`config.mk`:
```
export PLATFORM = asap7
export DESIGN_NAME = nios_dct_packer
export DESIGN_NICKNAME = d
export VERILOG_FILES = /design/src/rtl/nios_dct_pkg.sv /design/src/rtl/nios_dct_outreg.sv /design/src/rtl/nios_dct_packer.sv
export SDC_FILE = /design/constraint.sdc
export NUM_CORES = 1
export LEC_CHECK = 0
export BUFFER_PORTS_ARGS = -buffer_cell BUFx2_ASAP7_75t_R
export CORE_MARGIN = 1
export CORE_UTILIZATION = 30
export CORNER = BC
export CTS_CLUSTER_SIZE = 28
export DETAILED_ROUTE_END_ITERATION = 16
export PLACE_DENSITY = 0.47
export SYNTH_ARGS = -nofsm -noshare
export SYNTH_HDL_FRONTEND = slang
export SYNTH_HIERARCHICAL = 1
export SYNTH_MINIMUM_KEEP_SIZE = 0
export SYNTH_SLANG_ARGS = --single-unit
```
`constraint.sdc`:
```
# times in ps, capacitances in fF
create_clock -name clk -period 290 [get_ports clk]
set_input_delay 14.5 -clock clk [delete_from_list [all_inputs] [get_ports clk]]
set_output_delay 14.5 -clock clk [all_outputs]
set_load 5 [all_outputs]
```
`src/rtl/nios_dct_pkg.sv`:
```
// Shared types and constants for the Nios II debug-trace (DCT) frame path.
// Trace-code encodings, frame geometry and the frame bundle type.
package nios_dct_pkg;

    localparam int CODE_W = 2;
    localparam int DEPTH  = 15;
    localparam int BUF_W  = CODE_W * DEPTH;
    localparam int CNT_W  = 4;

    localparam logic [CODE_W-1:0] DCT_NOP = 2'b00;
    localparam logic [CODE_W-1:0] DCT_SEQ = 2'b01;
    localparam logic [CODE_W-1:0] DCT_BR  = 2'b10;
    localparam logic [CODE_W-1:0] DCT_EXC = 2'b11;

    localparam logic [CNT_W-1:0] FULL_CNT = CNT_W'(DEPTH);

    typedef struct packed {
        logic [BUF_W-1:0] buffer;
        logic [CNT_W-1:0] count;
    } frame_t;

endpackage

```
`src/rtl/nios_dct_outreg.sv`:
```
// Single-entry valid/ready output register for DCT frames.
// Ports: clk, reset_n, load/din (new frame), ready/valid/dout (sink side),
// free (register can take a new frame this cycle).
module nios_dct_outreg
    import nios_dct_pkg::*;
(
    input  logic   clk,
    input  logic   reset_n,
    input  logic   load,
    input  frame_t din,
    input  logic   ready,
    output logic   valid,
    output frame_t dout,
    output logic   free
);

    assign free = !valid || ready;

    always_ff @(posedge clk or negedge reset_n) begin
        if (!reset_n) begin
            valid <= 1'b0;
            dout  <= '0;
        end else if (load) begin
            valid <= 1'b1;
            dout  <= din;
        end else if (ready) begin
            valid <= 1'b0;
        end
    end

endmodule

```
`src/rtl/nios_dct_packer.sv`:
```
// Packs 2-bit trace codes into 30-bit DCT frames and hands them off
// over valid/ready. Ports: clk, reset_n, code_valid/code_ready/code_in,
// flush, frame_valid/frame_ready, dct_buffer, dct_count, frame_total.
// Optional idle auto-flush: define NIOS_DCT_PACKER_TIMEOUT_EN.
module nios_dct_packer
    import nios_dct_pkg::*;
#(
    parameter int TIMEOUT = 64
) (
    input  logic              clk,
    input  logic              reset_n,
    input  logic              code_valid,
    output logic              code_ready,
    input  logic [CODE_W-1:0] code_in,
    input  logic              flush,
    output logic              frame_valid,
    input  logic              frame_ready,
    output logic [BUF_W-1:0]  dct_buffer,
    output logic [CNT_W-1:0]  dct_count,
    output logic [15:0]       frame_total
);

    logic [BUF_W-1:0] acc;
    logic [CNT_W-1:0] acc_cnt;
    logic             flush_pend;

    logic             accept;
    logic [BUF_W-1:0] acc_next;
    logic [CNT_W-1:0] acc_cnt_next;
    logic             flush_req;
    logic             out_free;
    logic             transfer;
    frame_t           frame_in;
    frame_t           frame_out;

    assign code_ready = (acc_cnt != FULL_CNT);
    assign accept     = code_valid && code_ready;

    // Oldest code drifts upward; unused high bits stay zero.
    assign acc_next = accept ? {acc[BUF_W-CODE_W-1:0], code_in} : acc;
    assign acc_cnt_next = acc_cnt + CNT_W'(accept);

    // Decision uses post-accept values so the last code and the
    // hand-off can share a cycle.
    assign transfer = out_free &&
        ((acc_cnt_next == FULL_CNT) ||
         ((flush_req || flush_pend) && (acc_cnt_next != '0)));

`ifdef NIOS_DCT_PACKER_TIMEOUT_EN
    localparam int TO_W = $clog2(TIMEOUT);
    localparam logic [TO_W-1:0] TO_LAST = TO_W'(TIMEOUT - 1);

    logic [TO_W-1:0] idle_cnt;

    assign flush_req = flush || (idle_cnt == TO_LAST);

    // Saturates at TO_LAST so a blocked output keeps the request up.
    always_ff @(posedge clk or negedge reset_n) begin
        if (!reset_n) begin
            idle_cnt <= '0;
        end else if (accept || transfer) begin
            idle_cnt <= '0;
        end else if ((acc_cnt != '0) && (idle_cnt != TO_LAST)) begin
            idle_cnt <= idle_cnt + 1'b1;
        end
    end
`else
    assign flush_req = flush;
`endif

    always_ff @(posedge clk or negedge reset_n) begin
        if (!reset_n) begin
            acc         <= '0;
            acc_cnt     <= '0;
            flush_pend  <= 1'b0;
            frame_total <= '0;
        end else if (transfer) begin
            acc         <= '0;
            acc_cnt     <= '0;
            flush_pend  <= 1'b0;
            frame_total <= frame_total + 16'd1;
        end else begin
            acc     <= acc_next;
            acc_cnt <= acc_cnt_next;
            // Remember a flush that could not be served yet;
            // a flush on an empty accumulator is dropped.
            if (flush_req && (acc_cnt_next != '0)) begin
                flush_pend <= 1'b1;
            end
        end
    end

    assign frame_in.buffer = acc_next;
    assign frame_in.count  = acc_cnt_next;

    nios_dct_outreg u_outreg (
        .clk     (clk),
        .reset_n (reset_n),
        .load    (transfer),
        .din     (frame_in),
        .ready   (frame_ready),
        .valid   (frame_valid),
        .dout    (frame_out),
        .free    (out_free)
    );

    assign dct_buffer = frame_out.buffer;
    assign dct_count  = frame_out.count;

endmodule

```
==> metrics.cfg <==
[placed_design]
dp_slack_ps = 43.6
io_buffers = 58
dp_hpwl_um = 696
routabilityCongestion = 0.533
placedCellCount = 609

[route]
wirelength_um = 1100
drc = 0
vias = 3697
routed_via_density = 5.83
drt-initial-drc-count = 92
routedWlPerCell_um = 1.73
postRouteAntennaNets = 0
drt_pass1_iterations = 4

[sta]
max_freq_mhz = 4000
layout_setup_ws_ps = 40.1
fin_setup_tns_ps = 0
tightest_slew_ps = 138
period_share = 0.862
hold_viol = 0
setup_viol_count_final = 0
rsz0062_at_grt = no
max_slew_margin = 0.569
slew_viol_final = 0
fin_worst_skew_ps = 3.05
fin_crit_ps = 250

[synth]
synth-adder-area-share = 0
seq_area_frac_synth = 0.556
syn_area_per_cell_um2 = 0.155
synth-compound-area-share = 0.131
synth_comb_area_leader = simple AND/OR/NAND/NOR gates
synthSimpleGateAreaFrac = 0.198
synth_seq_cells = 86
synthCells = 379
synth_xor_xnor_area_share = 0.0418
synth_area_um2 = 58.7
yosys_warnings = 33
synth_cell_type_count = 28

[pwr]
power_mw = 2.04
p_per_area_mw_per_mm2 = 28800
peakVddDrop_v = 0.00497
leakage_nw = 33.0

[worst_setup_path]
start_kind = flop
cp_slowest_cell = DFFASRHQNx1
path_class = flop to flop
crit_buf_inv = 0
crit_top_cell = OR5x1
critPathMaxFanout = 5
slowest_delay_ps = 54
crit_path_end_kind = flop
crit_chain = OR4x2, OR5x1, OR5x1, OR5x1, XNOR2x1
critical_path.top_delay_family = simple AND/OR/NAND/NOR gates
arrival_ps = 285
cp.required_ps = 325

[floorplanning]
die_h_um = 16.0
row_count = 51
start_util = 0.306
ioPinCount = 59
core_area_um2 = 192
die_area_um2 = 255
fp.dieW_um = 16.0

[cells_and_area]
final_cells = 634
nets = 534
nFillCells = 996
antenna_cells = 0
layout-drive-gt1-share = 0.391
areaGrowthSynthToFinish_pct = 21.1

[global_route]
overflow = 0
track_usage = 0.0541
grt_first_pass_wirelength_um = 1800
grt_pass1_vias = 3673
grt_max_degree = 87

[cts]
h-tree-depth = 3
clock-root-buffer = BUFx4
clock_tree.buffer_depth = 2
cts_tree = built
ctsResizeCount = 0
clk_pin_slew_ps = 20
cts_buffers = 9
clock_sinks = 86
clk_latency_ps = 48

[run]
drv_cap = 0

[min_path]
hold_path.class = primary input to asynchronous set/reset pin

[run_status]
outcome = finished, final reports clean

==> layout by cell type, fill, tap and decap left out <==
cell,count
AND2x2,72
AND3x1,28
AND5x1,1
AO211x2,1
AO21x1,16
AO21x2,20
AOI21x1,29
BUFx2,67
BUFx3,4
BUFx4,9
BUFx6f,3
BUFx8,3
DFFASRHQNx1,86
INVx1,55
INVx3,3
INVx5,2
NAND2x1,5
NOR2x1,2
OA21x2,3
OAI21x1,3
OR2x2,1
OR3x1,3
OR3x4,3
OR4x1,2
OR4x2,5
OR5x1,5
TIEHIx1,86
XNOR2x1,3
XNOR2x2,11
XOR2x2,1
==> metal layers <==
| metal | up-vias | global-route usage | wire, um |
|---|---|---|---|
| M6 | 0 | 0 | 0 |
| M3 | 122 | 0.108 | 531 |
| M1 | 1405 | - | - |
| M5 | 0 | 0.0176 | 36 |
| M7 | - | 0 | 0 |
| M4 | 38 | 0.0230 | 69 |
| M2 | 2132 | 0.116 | 459 |
==> cells in the mapped netlist <==
master | n | share of area
BUFx6f | 1 | 0.0025
BUFx2 | 15 | 0.019
OAI21x1 | 3 | 0.0060
AND3x1 | 28 | 0.042
OR3x4 | 3 | 0.0067
OA21x2 | 3 | 0.0052
OR5x1 | 5 | 0.0099
XNOR2x1 | 3 | 0.0089
AO211x2 | 1 | 0.0040
OR4x2 | 5 | 0.0099
AO21x2 | 20 | 0.035
NOR2x1 | 2 | 0.0030
INVx1 | 55 | 0.041
INVx3 | 1 | 0.0012
BUFx3 | 3 | 0.0045
AO21x1 | 16 | 0.024
DFFASRHQNx1 | 86 | 0.56
OR3x1 | 3 | 0.0045
XOR2x2 | 1 | 0.0027
BUFx4f | 2 | 0.0040
TIEHIx1 | 2 | 0.0015
AND2x2 | 72 | 0.11
OR2x2 | 1 | 0.0015
AOI21x1 | 29 | 0.058
AND5x1 | 1 | 0.0020
NAND2x1 | 5 | 0.0075
XNOR2x2 | 11 | 0.030
OR4x1 | 2 | 0.0035
==> worst min-delay path, cell delays in order <==
cell	delay, ps
BUFx2	10
BUFx2	11
BUFx2	12
BUFx6f	31
==> what timing repair did <==
| action | in CTS | in global routing |
|---|---|---|
| hold buffers | 8 | 1 |
| endpoints found under the hold margin | 91 | 10 |
| setup buffers | 0 | 0 |
==> path summary, 6_finish.rpt <==
check | cells past startpoint | from | to | slack [ps]
worst max-delay path | 5 | frame_total[0] | frame_total[15] | 40
worst min-delay path | 4 | reset_n | u_outreg/dout[27] | 5
worst max register to register | 5 | frame_total[0] | frame_total[15] | 40
worst min register to register | 2 | frame_total[15] | frame_total[15] | 43
max in group asynchronous | 4 | reset_n | u_outreg/dout[6] | 242
min in group clk | 4 | code_in[1] | acc[1] | 5
==> power breakdown <==
part / total (mW) / internal [mW] / leakage (nW) / switching [mW]
Combinational: 0.969 / 0.437 / 21.8 / 0.532
Clock: 0.290 / 0.130 / 1.40 / 0.161
Sequential: 0.783 / 0.669 / 9.71 / 0.114
==> registers in the layout, summed over array words and instances (netlist names) <==
register        cells
frame_total        16
u_outreg/dout      34
u_outreg/valid      1
acc_cnt             4
flush_pend          1
acc                30
==> layout make-up <==
type,count,area [um^2],area share
Tie cell,86,3.76,0.0530
Inverter,56,2.48,0.0349
Clock inverter,4,0.350,0.00493
Timing Repair Buffer,74,5.67,0.0798
Multi-Input combinational cell,214,21.8,0.306
Sequential cell,86,32.6,0.459
Tap cell,102,2.97,0.0419
Clock buffer,12,1.44,0.0203
==> through the flow <==
stage	util	hold WS, ps	cell area, um^2
after CTS	0.370	0.527	71.0
after global routing	0.370	2.06	71.0
final	0.370	4.80	71.0
after global placement	0.358	35.3	68.6
after floorplan	-	-2.40	62.3
after detailed placement	0.358	34.9	68.6
==> logic make-up (layout without fill, tap and decap cells) <==
logic type,after synthesis,after routing
compound gates,72,72
other cells,2,86
simple gates,127,127
buf+inv,77,146
flops,86,86
xor+xnor,15,15
No activity file was read; power rests on OpenSTA's default activity.
